--- config.mk ---
export PLATFORM = asap7
export DESIGN_NAME = color_picker
export DESIGN_NICKNAME = d
export VERILOG_FILES = /design/src/rtl/color_pkg.sv /design/src/rtl/color_picker_rom.sv /design/src/rtl/color_picker.sv
export SDC_FILE = /design/constraint.sdc
export NUM_CORES = 1
export LEC_CHECK = 0
export ABC_AREA = 1
export BUFFER_PORTS_ARGS = -buffer_cell BUFx2_ASAP7_75t_R
export CORE_MARGIN = 1
export CORE_UTILIZATION = 40
export CORNER = TC
export DETAILED_ROUTE_END_ITERATION = 7
export GPL_TIMING_DRIVEN = 0
export SYNTH_ARGS = -nofsm -noshare
export SYNTH_HDL_FRONTEND = slang
export SYNTH_SLANG_ARGS = --single-unit
--- constraint.sdc ---
# times in ps, capacitances in fF
create_clock -name clk -period 370 [get_ports clk]
set_input_delay 0 -clock clk [delete_from_list [all_inputs] [get_ports clk]]
set_output_delay 0 -clock clk [all_outputs]
set_load 10 [all_outputs]
--- src/rtl/color_pkg.sv ---
// color_pkg
// Shared definitions for the palette lookup: palette geometry, the packed
// RGB type, the scan FSM state type and the palette contents.
// No ports (package).
package color_pkg;

  localparam int PALETTE_SIZE = 20;
  localparam int IDX_W        = 5;

  typedef logic [23:0] rgb_t;

  typedef enum logic [1:0] {
    IDLE = 2'd0,
    SCAN = 2'd1,
    DONE = 2'd2
  } state_t;

  // Palette contents. Entry 12 repeats entry 5 on purpose so the
  // lowest-index-wins rule is exercised by real data.
  function automatic rgb_t palette_entry(input int k);
    case (k)
      0:       palette_entry = 24'hFF0000;
      1:       palette_entry = 24'h00FF00;
      2:       palette_entry = 24'h0000FF;
      3:       palette_entry = 24'hFFFF00;
      4:       palette_entry = 24'h00FFFF;
      5:       palette_entry = 24'hFF00FF;
      6:       palette_entry = 24'hC0C0C0;
      7:       palette_entry = 24'h808080;
      8:       palette_entry = 24'h800000;
      9:       palette_entry = 24'h808000;
      10:      palette_entry = 24'h008000;
      11:      palette_entry = 24'h800080;
      12:      palette_entry = 24'hFF00FF;
      13:      palette_entry = 24'h008080;
      14:      palette_entry = 24'h000080;
      15:      palette_entry = 24'hFFA500;
      16:      palette_entry = 24'hA52A2A;
      17:      palette_entry = 24'hFFFFFF;
      18:      palette_entry = 24'h123456;
      19:      palette_entry = 24'h000000;
      default: palette_entry = 24'h000000;
    endcase
  endfunction

endpackage

--- src/rtl/color_picker_rom.sv ---
// color_picker_rom
// Palette ROM with a registered read port (one cycle of read latency).
// Ports:
//   clk  - rising-edge clock
//   addr - palette index to read
//   data - palette entry at the address sampled on the previous edge
module color_picker_rom #(
  parameter int PALETTE_SIZE = color_pkg::PALETTE_SIZE,
  parameter int IDX_W        = color_pkg::IDX_W
) (
  input  logic              clk,
  input  logic [IDX_W-1:0]  addr,
  output logic [23:0]       data
);
  import color_pkg::*;

  rgb_t rom [PALETTE_SIZE];

  for (genvar gi = 0; gi < PALETTE_SIZE; gi++) begin : g_rom
    assign rom[gi] = palette_entry(gi);
  end

  always_ff @(posedge clk) begin
    data <= rom[addr];
  end

endmodule

--- src/rtl/color_picker.sv ---
// color_picker
// Looks up a 24-bit RGB value in the palette ROM by linear scan and reports
// whether it was found and at which (lowest) index.
// Ports:
//   clk        - rising-edge clock
//   reset      - synchronous, active-low reset
//   pick       - lookup request, accepted only while idle
//   pickColor  - RGB value to find, captured with an accepted pick
//   busy       - high while the scan runs
//   done       - one-cycle pulse when a scan completes
//   found      - result of the last completed scan
//   colorIndex - index of the last successful match
module color_picker #(
  parameter int PALETTE_SIZE = color_pkg::PALETTE_SIZE,
  parameter int IDX_W        = color_pkg::IDX_W
) (
  input  logic              clk,
  input  logic              reset,
  input  logic              pick,
  input  logic [23:0]       pickColor,
  output logic              busy,
  output logic              done,
  output logic              found,
  output logic [IDX_W-1:0]  colorIndex
);
  import color_pkg::*;

  localparam logic [IDX_W-1:0] LAST_IDX = IDX_W'(PALETTE_SIZE - 1);

  state_t           state_reg, state_next;
  rgb_t             color_reg, color_next;
  logic [IDX_W-1:0] addr_reg, addr_next;
  // rd_idx/rd_valid track which entry is currently on the ROM output,
  // since the address counter runs one step ahead and saturates at the end.
  logic [IDX_W-1:0] rd_idx_reg, rd_idx_next;
  logic             rd_valid_reg, rd_valid_next;
  logic             found_reg, found_next;
  logic [IDX_W-1:0] index_reg, index_next;
  rgb_t             rom_data;
  logic             hit, exhausted;

  color_picker_rom #(
    .PALETTE_SIZE (PALETTE_SIZE),
    .IDX_W        (IDX_W)
  ) u_rom (
    .clk  (clk),
    .addr (addr_reg),
    .data (rom_data)
  );

  assign hit       = rd_valid_reg && (rom_data == color_reg);
  assign exhausted = rd_valid_reg && (rd_idx_reg == LAST_IDX);

  always_comb begin
    state_next    = state_reg;
    color_next    = color_reg;
    addr_next     = addr_reg;
    rd_idx_next   = rd_idx_reg;
    rd_valid_next = 1'b0;
    found_next    = found_reg;
    index_next    = index_reg;
    case (state_reg)
      IDLE: begin
        if (pick) begin
          color_next = pickColor;
          addr_next  = '0;
          state_next = SCAN;
        end
      end
      SCAN: begin
        rd_idx_next   = addr_reg;
        rd_valid_next = 1'b1;
        if (addr_reg != LAST_IDX) begin
          addr_next = addr_reg + 1'b1;
        end
        // The first hit stops the scan, so duplicates resolve to the lowest index.
        if (hit) begin
          found_next    = 1'b1;
          index_next    = rd_idx_reg;
          state_next    = DONE;
          rd_valid_next = 1'b0;
        end else if (exhausted) begin
          found_next    = 1'b0;
          state_next    = DONE;
          rd_valid_next = 1'b0;
        end
      end
      DONE: begin
        state_next = IDLE;
      end
      default: begin
        state_next = IDLE;
      end
    endcase
  end

  always_ff @(posedge clk) begin
    if (!reset) begin
      state_reg    <= IDLE;
      color_reg    <= '0;
      addr_reg     <= '0;
      rd_idx_reg   <= '0;
      rd_valid_reg <= 1'b0;
      found_reg    <= 1'b0;
      index_reg    <= '0;
    end else begin
      state_reg    <= state_next;
      color_reg    <= color_next;
      addr_reg     <= addr_next;
      rd_idx_reg   <= rd_idx_next;
      rd_valid_reg <= rd_valid_next;
      found_reg    <= found_next;
      index_reg    <= index_next;
    end
  end

  assign busy       = (state_reg == SCAN);
  assign done       = (state_reg == DONE);
  assign found      = found_reg;
  assign colorIndex = index_reg;

endmodule

==> flow_results.org, run 1 <==
** Clock network
- Post-CTS Hold Buffers :: 57
- TritonCTS clock tree :: built
- H-tree Lvls :: 3
- Post-CTS Setup Repair Bufs :: 0
- Clock tree sinks :: ~60
- Clock latency on the worst-skew pair :: approximately 60 ps
- Cell at the root of the clock tree :: BUFx4
- CTS clock-pin slew for the worst setup and hold paths :: about 21 ps
- The number of clock buffers added by TritonCTS is 9.
- Total of cells resized after clock tree synthesis :: 0
- Max Root-Sink Buffers :: 2

** Status
- Status :: finished clean

** Detailed routing
- The first detailed-routing pass ran for 3 iterations.
- After detailed routing, the number of vias per cell comes to ~5.9.
- First-iteration detailed-routing DRC count :: 74
- ANT nets after route :: 0
- After detailed routing, the number of remaining DRC violations is 0.
- DR vias :: around 3200
- Wire length per cell after detailed routing :: about 1.6 µm
- Detailed Route WL :: approximately 900 µm

** Die
- Die Outline Area :: around 170 µm²
- Core footprint :: about 120 µm²
- Effective utilization at floorplan :: 0.405
- In this run the count of I/O pins placed on the die edge is 35.
- Height of the die :: ~13 µm
- From left edge to right edge, the die measures 12.9 µm.
- Placement row count :: 40

** Final layout
- The area growth from synthesis to layout is 23.4%.
- The multi-input combinational cells in the finished layout cover a total of 25.8 µm².
- Fraction of final layout cells sized beyond drive strength 1 :: 0.445
- Number of standard cells in the final layout excluding fillers :: about 550
- Sequential cell area :: between 15 and 20 µm²
- Counting the fill cells in the layout gives roughly 650.
- The repair_antennas step left the layout with diodes totalling 0.
- Net total in the final layout :: roughly 490
- Area of all placed cells without fillers :: just under 60 µm²
- Max reg flops :: 24
- At the end of the flow the core is filled with cells to 0.500.

** Hold path
- The worst hold path belongs to the class in2reg.
- The worst hold path terminates at color_reg[10]$_SDFFE_PN0P_.
- The worst hold path begins at pickColor[10].
- Along the worst hold path, the cell count comes to 4.

** Placement
- The congestion estimate from routability-driven global placement came to ~0.54.
- Dpl cell area :: about 52 µm²
- HPWL after DPL :: 663 µm
- Once placement completed, the tool counted placed cells totaling 477.
- Number of buffer cells added on primary ports :: 34

** Synthesis
- Portion of synthesized cell area occupied by the leading cell type :: 0.375
- In the post-synthesis netlist, the biggest area contributors are DFFHQNx1 37%, NAND2x1 9.0%, NOR2x1 5.9%.
- Commonest cells in the netlist :: 61 x DFFHQNx1, 49 x NAND2x1, 43 x INVx1
- Syn_nets :: between 300 and 400
- Per-instance average area after synthesis :: about 0.13 µm²
- Mapped Cells :: roughly 360
- Among all flip-flop cells after synthesis, the most frequent one is DFFHQNx1.
- Fraction of registers with async set/reset :: 0
- Sequential element share of the synthesized area :: 0.375
- Count leader, synth :: DFFHQNx1
- Number of flip-flops and latches in the synthesized netlist :: slightly above 60
- Cell accounting for the most synthesized area :: DFFHQNx1
- Synthesis instantiated 35 different standard cells from the library.
- Post-synth design cell area :: around 47 µm²
- For this run, the number of Yosys warnings is 1.

** Setup path
- The worst setup path is of the reg2reg kind.
- Required time at the endpoint of the critical path :: 419 ps
- In this run the critical register-to-register path is launched from addr_reg[2]$_SDFFE_PN0P_.
- Logic depth of the worst register-to-register path :: 6
- Worst path arrival time :: 300 ps
- Critical path startpoint category :: register
- In this run the critical register-to-register path is captured at u_rom.data[22]$_DFF_P_.
- Highest fanout seen on the critical path :: 9
- For flop-to-flop paths, the worst setup slack is roughly 120 ps.
- CP endpoint kind :: register

** Global route
- Entering global routing, the biggest net connects 11 pins.
- Top Usage Layer GRT :: M2
- M3 GRT Util :: 0.144
- For this run, the total global-route usage over all layers was measured as 0.0681.
- In the global route stage, M4 resource usage came out at 0.0144.
- For this run, global-route usage on M2 was measured as 0.149.
- Overflow left after global routing :: 0
- First-pass GRT wire length :: 1.45 mm
- The number of global-route vias before repair is 3292.

** Timing
- Final setup fails :: 0
- Endpoints failing hold :: 0
- Worst clock skew :: 3.87 ps
- In the finished design, the share of the clock period the worst path needs comes to 0.678.
- The max-slew violation total from the final report was 0.
- Highest achievable clock rate :: 3990 MHz
- Headroom to the max-slew limit came out at 0.621.
- After routing, the total negative slack on setup checks comes to 0 ps.
- Subtracting the final worst setup slack from the clock period gives roughly 250 ps.
- Least-Margin Pin Slew :: about 120 ps
- RSZ-0062 raised after global routing :: false

** Power
- For this design the ratio of total power to cell area is 10000 mW/mm².
- Peak ir drop on the vdd network :: slightly below 5 mV
- Leakage dissipation :: between 0.04 and 0.05 µW

** Run
- Max Cap Violations :: 0
==> cell usage in the layout, fill, tap and decap left out, drive strengths merged, types with 2 or more instances in the layout <==
cell,netlist,routed
AND2,7,7
AND3,4,4
AO21,20,20
AOI21,9,9
AOI211,3,3
AOI22,4,4
BUF,13,121
DFFHQN,61,61
INV,57,58
NAND2,53,53
NAND3,12,12
NOR2,37,37
NOR3,2,2
OA21,27,27
OA211,19,19
OAI21,15,15
OAI22,3,3
OR2,2,2
XNOR2,3,3
XOR2,9,9
==> final cells by class <==
cell class,count,share of cell area
inverters,57,0.0466
flip-flops and latches,61,0.304
plain buffers,13,0.0192
clock inverters,1,0.00125
well taps,80,0.0398
clock buffers,15,0.0329
repair buffers,93,0.116
multi-input cells,232,0.441
==> worst max path at each step <==
stage / startpoint / endpoint / cells after the start
floorplan: addr_reg[2]$_SDFFE_PN0P_ / u_rom.data[22]$_DFF_P_ / 6
global placement: addr_reg[2]$_SDFFE_PN0P_ / u_rom.data[22]$_DFF_P_ / 6
detailed placement: addr_reg[2]$_SDFFE_PN0P_ / u_rom.data[22]$_DFF_P_ / 6
CTS: addr_reg[2]$_SDFFE_PN0P_ / u_rom.data[22]$_DFF_P_ / 6
global route: addr_reg[2]$_SDFFE_PN0P_ / u_rom.data[22]$_DFF_P_ / 6
finish: addr_reg[2]$_SDFFE_PN0P_ / u_rom.data[22]$_DFF_P_ / 6
==> report_power, final <==
part | switching [µW] | leakage, µW | internal [µW] | total, µW
Sequential | 20.6 | 0.0137 | 228 | 249
Clock | 71.5 | 0.00258 | 97.1 | 169
Combinational | 92.2 | 0.0323 | 77.3 | 169
Total | 184 | 0.0486 | 403 | 587
==> metrics by stage <==
| step | hold slack [ps] | setup WS [ps] | total power (µW) |
|---|---|---|---|
| 2_1_floorplan | 10.8 | 139 | 395 |
| 3_3_place_gp | 27.6 | 116 | 415 |
| 3_5_place_dp | 27.5 | 118 | 416 |
| 4_1_cts | 0.798 | 120 | 591 |
| 5_1_grt | 0.0552 | 111 | 607 |
| 6_report | 2.67 | 119 | 587 |
==> per-layer routing <==
metal  vias up  wire length [µm]
M1        1364                 -
M2        1730               355
M3         110               451
M4          41                42
M5           0                28
M6           0                 0
M7           -                 0
==> kinds of logic (layout without fill, tap and decap cells) <==
group | count (synthesis) | in the layout | share of synthesized area
buffers and inverters | 70 | 179 | 0.0811
XOR/XNOR | 12 | 12 | 0.0436
flip-flops | 61 | 61 | 0.375
AND/OR/NAND/NOR | 119 | 119 | 0.263
AO/OA/AOI/OAI | 101 | 101 | 0.237
==> worst max-delay path, stage by stage (launching register included) <==
cell      delay [ps]
DFFHQNx1          78
INVx2             35
NOR2x1            27
NOR2x1            24
XOR2x2            37
AO21x1            18
AO21x1            20
Power figures use the tool's default switching activity.
==> inputs of run 2 (changes only) <==
Clock period 370 ps to 210 ps, I/O delays scaled along.
==> run 2 against run 1 <==
Compared with the run above: the flow now finishes with violations (negative setup slack); sequential power up 76%; fmax up 2.8%; highest routed layer unchanged; critical path depth up 4; sequential cell count unchanged; critical path type unchanged; wire length up 4.7%; clock-buffer cell count unchanged.
==> flow_results.org, run 2 (synthesis gave the netlist of run 1 again) <==
** Global route
- Maximum number of pins on one net before global-route repair :: 11 (unchanged)
- First-pass GRT wire length :: 1.47 mm (+1.5%)
- The residual overflow from global routing is 0 (unchanged).
- Via count of the first global-routing pass :: 3296 (+0.12%)
- Overall fraction of global-route tracks in use :: 0.0698 (+0.00166)

** Clock network
- The number of buffers on the longest clock path came to 2 (unchanged).
- In this run the clock root is driven by a BUFx4.
- The number of buffers added by the clock tree synthesis step came to 9 (unchanged).
- The number of clock sinks was 61 (unchanged).
- The CTS clock-pin slew for the worst setup and hold paths came to 21 ps (about the same).
- TritonCTS built the clock tree.
- The maximum level of the CTS H-tree is 3 (unchanged).
- The clock latency reported for the late side of the worst-skew pair was 62 ps (about the same).

** Detailed routing
- Wire length per cell after detailed routing :: 1.58 µm (-0.72%)
- DR vias :: 3389 (+4.4%)
- Wl on M2 :: 379 µm (+6.8%)
- The count of TritonRoute iterations in the first routing pass came to 2 (-1).
- The sum of M4 wire segment lengths after detailed routing was 38 µm (-9.5%).
- M3 Wirelength :: 468 µm (+3.8%)
- ANT nets after route :: 0 (unchanged)
- First-iteration detailed-routing DRC count :: 39 (-47%)
- The ratio of routed vias to standard cells was 5.82 (-0.95%).
- The final wirelength was 918 µm (+4.7%).
- The DRC violations left is 0 (unchanged).

** Placement
- The placed instance count was 477 (unchanged).
- HPWL after DPL :: 669 µm (+0.92%)
- The post-place setup slack came to -40.7 ps (-159 ps).
- Number of buffer cells added on primary ports :: 34 (unchanged)
- The global placer's final weighted congestion came to 0.549 (+2.2%).

** Die
- The die outline width came to 12.9 µm (unchanged).
- Die Outline Area :: 166 µm² (unchanged)
- Number of primary I/O pins :: 35 (unchanged)
- The placeable core region was 117 µm² (unchanged).
- The row count came to 40 (unchanged).
- Height of the die :: 12.9 µm (unchanged)
- Effective utilization at floorplan :: 0.405 (unchanged)

** Final layout
- Number of antenna diodes :: 0 (unchanged)
- The top cell types in the final layout, fill and taps aside, are 99 x BUFx2, 60 x DFFHQNx1, 48 x NAND2x1.
- The net count of the finished layout is 525 (+6.3%).
- Layout overhead on the synthesized area :: 31.7%
- Fraction of final layout cells sized beyond drive strength 1 :: 0.494 (+0.0491)
- Number of standard cells in the final layout excluding fillers :: 582 (+5.4%)
- The final standard cell utilization of the core is 0.533 (+0.0333).
- Leaving out fill and tap cells, the most frequent cell in the layout is BUFx2.
- Max reg flops :: 24 (unchanged)

** Timing
- The slew at the pin with the worst max-slew slack is 121 ps (-0.187 ps).
- Setup repair after global routing could not meet its margin everywhere.
- The peak clock frequency supported by timing came to 4100 MHz (+2.8%).
- Worst slew margin :: 0.621 (about the same)
- The setup clock skew after layout is 4.13 ps (+0.263 ps).
- Pins Over Slew Limit :: 0 (unchanged)
- The shortest period the worst path allows was 244 ps (-6.92 ps).
- Period Utilization, post-route :: 1.16 (+0.483)
- Final setup fails :: 21 (+21)
- The final critical-path setup slack is -33.8 ps (-153 ps).
- Endpoints failing hold :: 0 (unchanged)

** Setup path
- Critical path startpoint category :: register
- The largest fanout on the critical path is 6 (-3).
- Traced cell by cell, the critical path runs through INVx3 > NAND2x1 > NAND2x1 > NOR2x1 > NAND2x1 > NOR2x2 > NAND2x2 > NOR2x2 > NAND3x1 > AOI21x1.
- Highest cell delay on the worst timing path :: 67 ps (-11 ps)
- Launch point of the critical path :: color_reg[6]$_SDFFE_PN0P_
- The arrival time at the worst endpoint was 298 ps (about the same).
- The worst setup path is of the reg2reg kind.
- Required time at the endpoint of the critical path :: 265 ps (-154 ps)
- CP endpoint kind :: register
- CP most frequent cell :: NAND2x1
- Critical R2R Launch :: color_reg[6]$_SDFFE_PN0P_
- Max stage delay cell, worst path :: DFFHQNx1
- The worst reg-to-reg path cell count is 10 (+4).

** Power
- The static leakage is 0.0555 µW (+14%).
- The maximum ir drop on the vdd rail was 7.13 mV (+47%).
- Power density relative to cell area :: 16700 mW/mm² (+66%)

** Hold path
- Cell depth of the worst min-delay path :: 4 (unchanged)
- The startpoint identified for the worst hold timing path is pickColor[10].
- The path class of the tightest hold or removal check is in2reg.

** Run
- Max Cap Violations :: 0 (unchanged)

** Status
- Status :: finished, violations left
- The checks that failed: negative setup slack.
## run 2: final cells by class
class	count	area, µm²
timing repair buffer	124	10.1
tap	80	2.33
multi-input combinational	232	26.0
buffer	13	1.60
clock buffer	15	1.62
fill	609	54.8
sequential	61	17.8
inverter	57	2.95
## run 2: final timing paths
check                               end  slack (ps)
max reg2reg  colorIndex[0]$_SDFFE_PN0P_         -34
min reg2reg  colorIndex[0]$_SDFFE_PN0P_          63
max          colorIndex[0]$_SDFFE_PN0P_         -34
min          color_reg[10]$_SDFFE_PN0P_           3
## run 2: worst max-delay path, delay by kind of cell, from the launching register on
family,cells,cell delay [ps]
DFF,1,67
AOI/OAI and AO/OA,1,11
and+or+nand+nor,8,137
buffers and inverters,1,18
## run 2: metal layers
layer,global-route usage,up-vias,part of all wire
M7,0,-,0
M6,0,0,0
M5,0.0258,0,0.035
M4,0.0171,41,0.041
M3,0.140,93,0.51
M2,0.157,1831,0.41
M1,-,1424,-
## run 2: through the flow
stage	TNS, ps	instance area [µm²]	total power (µW)	hold WS [ps]
2_1_floorplan	-208	47.6	697	10.8
3_3_place_gp	-870	52.4	733	27.5
3_5_place_dp	-903	52.4	735	27.4
4_1_cts	-350	60.8	1020	1.12
5_1_grt	-539	62.5	1070	0.0316
6_report	-351	62.5	1040	2.58
## run 2: report_power, final
| group | total, µW | leakage [µW] | switching, µW | internal [µW] |
|---|---|---|---|---|
| Sequential | 437 | 0.0138 | 34.5 | 402 |
| Clock | 253 | 0.00193 | 122 | 132 |
| Combinational | 351 | 0.0398 | 177 | 174 |
## run 2: timing repair
action,in CTS,in global routing
setup buffers,20,10
resized for setup,21,14
pin swaps,10,9
hold buffers,57,3
endpoints found under the setup margin,54,47
endpoints found under the hold margin,27,3
==> inputs of run 3 (changes only) <==
Settings changed: CORE_UTILIZATION 40 to 30.
Clock period 210 ps to 310 ps, I/O delays scaled along.
==> run 3 against run 2 <==
Compared with the run above: first-iteration DRC count grew 82%; die area rose by 28%; final cell count down 2.2%; utilization decreased by 15 points; fmax decreased by 4.2%; largest power group unchanged; global-route usage fell by 1.5 points; sequential share of layout area increased by 1.6 points; clock power down 31%; non-clock buffer count is 25 lower; the run now ends clean; critical path depth fell by 4.
==> flow_results.org, run 3 (synthesis gave the netlist of run 1 again) <==
** Clock network
- H-tree Lvls :: 3 (unchanged)
- TritonCTS clock tree :: built
- The clock latency reported for the late side of the worst-skew pair was 62 ps (about the same).
- The CTS clock-pin slew for the worst setup and hold paths was 20 ps (about the same).
- The count of hold-fix buffers inserted at cts is 57 (unchanged).
- Cell at the root of the clock tree :: BUFx4
- The number of clock sinks came to 61 (unchanged).
- The number of buffers on the longest clock path came to 2 (unchanged).
- Post-CTS Setup Repair Bufs :: 0 (-100%)
- The quantity of gates resized following cts came to 0 (-100%).
- Number of buffers created by CTS :: 9 (unchanged)

** Placement
- Number of buffer cells added on primary ports :: 34 (unchanged)
- The global placer's final weighted congestion was 0.557 (+1.4%).
- The HPWL after detailed placement was 693 µm (+3.6%).
- The placed instance count was 489 (+2.5%).

** Setup path
- The largest fanout on the critical path is 9 (+3).
- Slack of the worst reg-to-reg path :: 55 ps (+89 ps)
- Required time at the endpoint of the critical path :: 359 ps (+94 ps)
- The worst reg-to-reg path cell count was 6 (-4).
- Worst Path Buf+Inv :: 1 (unchanged)
- The endpoint identified for the worst register-to-register timing path is u_rom.data[22]$_DFF_P_.
- Highest cell delay on the worst timing path :: 77 ps (+11 ps)
- Critical R2R Launch :: addr_reg[2]$_SDFFE_PN0P_
- The worst setup path is launched from a register.
- The critical path goes through INVx2 > NOR2x1 > NOR2x1 > XOR2x2 > AO21x1 > AO21x1.
- The worst setup path is captured at a register.
- Path type of the worst setup path :: reg2reg
- Kind of cell adding the most delay to the critical path :: flip-flops
- The slowest stage of the critical path belongs to the cell DFFHQNx1.
- Worst path arrival time :: 303 ps (+5 ps)

** Die
- The placeable core region came to 156 µm² (+33%).
- The die outline width is 14.6 µm (+13%).
- Die Outline Area :: 212 µm² (+28%)
- The height of the die is 14.6 µm (+13%).
- Effective utilization at floorplan :: 0.305 (-0.0998)
- The row count is 46 (+15%).
- Number of primary I/O pins :: 35 (unchanged)

** Status
- The run finished with clean final reports.

** Global route
- The largest net degree at the start of global routing was 11 (unchanged).
- Overflow left after global routing :: 0 (unchanged)
- Overall fraction of global-route tracks in use :: 0.0552 (-0.0146)
- Via count of the first global-routing pass :: 3281 (-0.46%)
- The first-pass GRT wire length came to 1.47 mm (-0.34%).

** Timing
- The number of hold violations in the final report came to 0 (unchanged).
- Worst clock skew :: 3.77 ps (-0.357 ps)
- Highest achievable clock rate :: 3930 MHz (-4.2%)
- Pins Over Slew Limit :: 0 (unchanged)
- Aggregate negative setup slack :: 0 ps (+351 ps)
- The slew at the pin with the worst max-slew slack is 121 ps (+0.122 ps).
- Setup repair after global routing left no endpoint under its margin.
- Post-route minimum period :: 255 ps (+10.7 ps)
- The post-route fraction of the period consumed by the critical path is 0.821 (-0.340).
- The final number of setup-violating endpoints came to 0 (-100%).
- The max-slew headroom at the worst pin was 0.621 (about the same).

** Power
- The switching share of power is 0.319 (-0.000556).
- Power share of the sequential group :: 0.440 (+0.020)
- Clock network fraction of design power :: 0.259 (+0.016)
- The internal power summed over all cells was 460 µW (-35%).
- The portion of total power attributed to combinational logic was 0.302 (-0.035).
- The maximum ir drop on the vdd rail was 2.47 mV (-65%).
- The switching power total was 215 µW (-35%).
- The static leakage was 0.0485 µW (-13%).
- The power density over cell area came to 11400 mW/mm² (-31%).

** Final layout
- The count of non-filler cells in the finished layout came to 569 (-2.2%).
- Layout overhead on the synthesized area :: 24.4%
- The antenna diode count is 0 (unchanged).
- The flip-flop count of the largest register after layout was 24 (unchanged).
- Net total in the final layout :: 500 (-4.8%)
- The share of post-route cells with drive strength above 1 is 0.451 (-0.0433).
- The library cells used most frequently in the layout, excluding fill and tap cells, are 111 x BUFx2, 61 x DFFHQNx1, 49 x NAND2x1.
- Leaving out fill and tap cells, the most frequent cell in the layout is BUFx2.

** Detailed routing
- First-iteration detailed-routing DRC count :: 71 (+82%)
- Detailed Route WL :: 901 µm (-1.9%)
- The count of TritonRoute iterations in the first routing pass came to 2 (unchanged).
- Wire length per cell after detailed routing :: 1.58 µm (+0.39%)
- DR vias :: 3254 (-4.0%)
- The post-route antenna net violation count was 0 (unchanged).
- DRC violation count after routing :: 0 (unchanged)
- The ratio of routed vias to standard cells was 5.72 (-1.8%).

** Hold path
- The number of stages on the worst hold path was 4 (unchanged).
- The path class of the tightest hold or removal check is in2reg.
- Startpoint of the lowest-slack hold path :: pickColor[20]
- For hold timing, the worst endpoint is color_reg[20]$_SDFFE_PN0P_.

** Run
- Max Cap Violations :: 0 (unchanged)
-- run 3: cell types whose count changed in the layout (fill, tap and decap cells not counted), moves of 2 or more --
| cell | change |
|---|---|
| INVx1 | +6 |
| BUFx6f | -9 |
| BUFx2 | +12 |
| INVx2 | -3 |
| BUFx4f | -2 |
| BUFx3 | -24 |
| BUFx12f | -3 |
-- run 3: stage by stage --
step	hold slack, ps	instance area, µm²	utilization	setup WS (ps)	total power (µW)
final	3.54	59.0	0.379	55.5	675
after global routing	0.0149	59.0	0.379	45.2	698
after CTS	0.213	58.4	0.375	55.8	678
after detailed placement	27.7	52.6	0.338	54.0	497
after global placement	27.6	52.6	0.338	55.2	496
after floorplan	10.8	47.4	-	79.4	471
-- run 3: tightest hold or removal path, cell delays in order --
cell     delay, ps
BUFx2           15
BUFx2           17
BUFx2           17
OA211x2         30
-- run 3: how the worst max path moves through the flow --
stage	endpoint	start	slack, ps	depth (start not counted)
final	u_rom.data[22]$_DFF_P_	addr_reg[2]$_SDFFE_PN0P_	55	6
after global routing	u_rom.data[22]$_DFF_P_	addr_reg[2]$_SDFFE_PN0P_	45	6
after CTS	u_rom.data[22]$_DFF_P_	addr_reg[2]$_SDFFE_PN0P_	56	6
after detailed placement	u_rom.data[22]$_DFF_P_	addr_reg[2]$_SDFFE_PN0P_	54	6
after global placement	u_rom.data[22]$_DFF_P_	addr_reg[2]$_SDFFE_PN0P_	55	6
after floorplan	u_rom.data[22]$_DFF_P_	addr_reg[2]$_SDFFE_PN0P_	79	6
-- run 3: cell type report --
| type | count | area (µm²) |
|---|---|---|
| fillers | 798 | 96.6 |
| multi-input cells | 232 | 25.8 |
| flip-flops and latches | 61 | 17.8 |
| repair buffers | 99 | 7.22 |
| inverters | 57 | 2.73 |
| well taps | 92 | 2.68 |
| clock buffers | 15 | 1.66 |
| plain buffers | 13 | 1.12 |
-- run 3: power groups by stage --
stage	clock (µW)	sequential, µW	combinational [µW]
after global placement	0	306	189
final	175	297	204
after floorplan	0	304	168
after detailed placement	0	306	190
after CTS	177	297	204
after global routing	185	299	215
-- run 3: layer usage --
metal,wire length [µm],up-vias,GRT usage,share of wire
M6,0,0,0,0
M7,0,-,0,0
M1,-,1373,-,-
M5,34,0,0.0214,0.038
M2,371,1741,0.116,0.41
M3,450,102,0.111,0.50
M4,45,38,0.0206,0.050
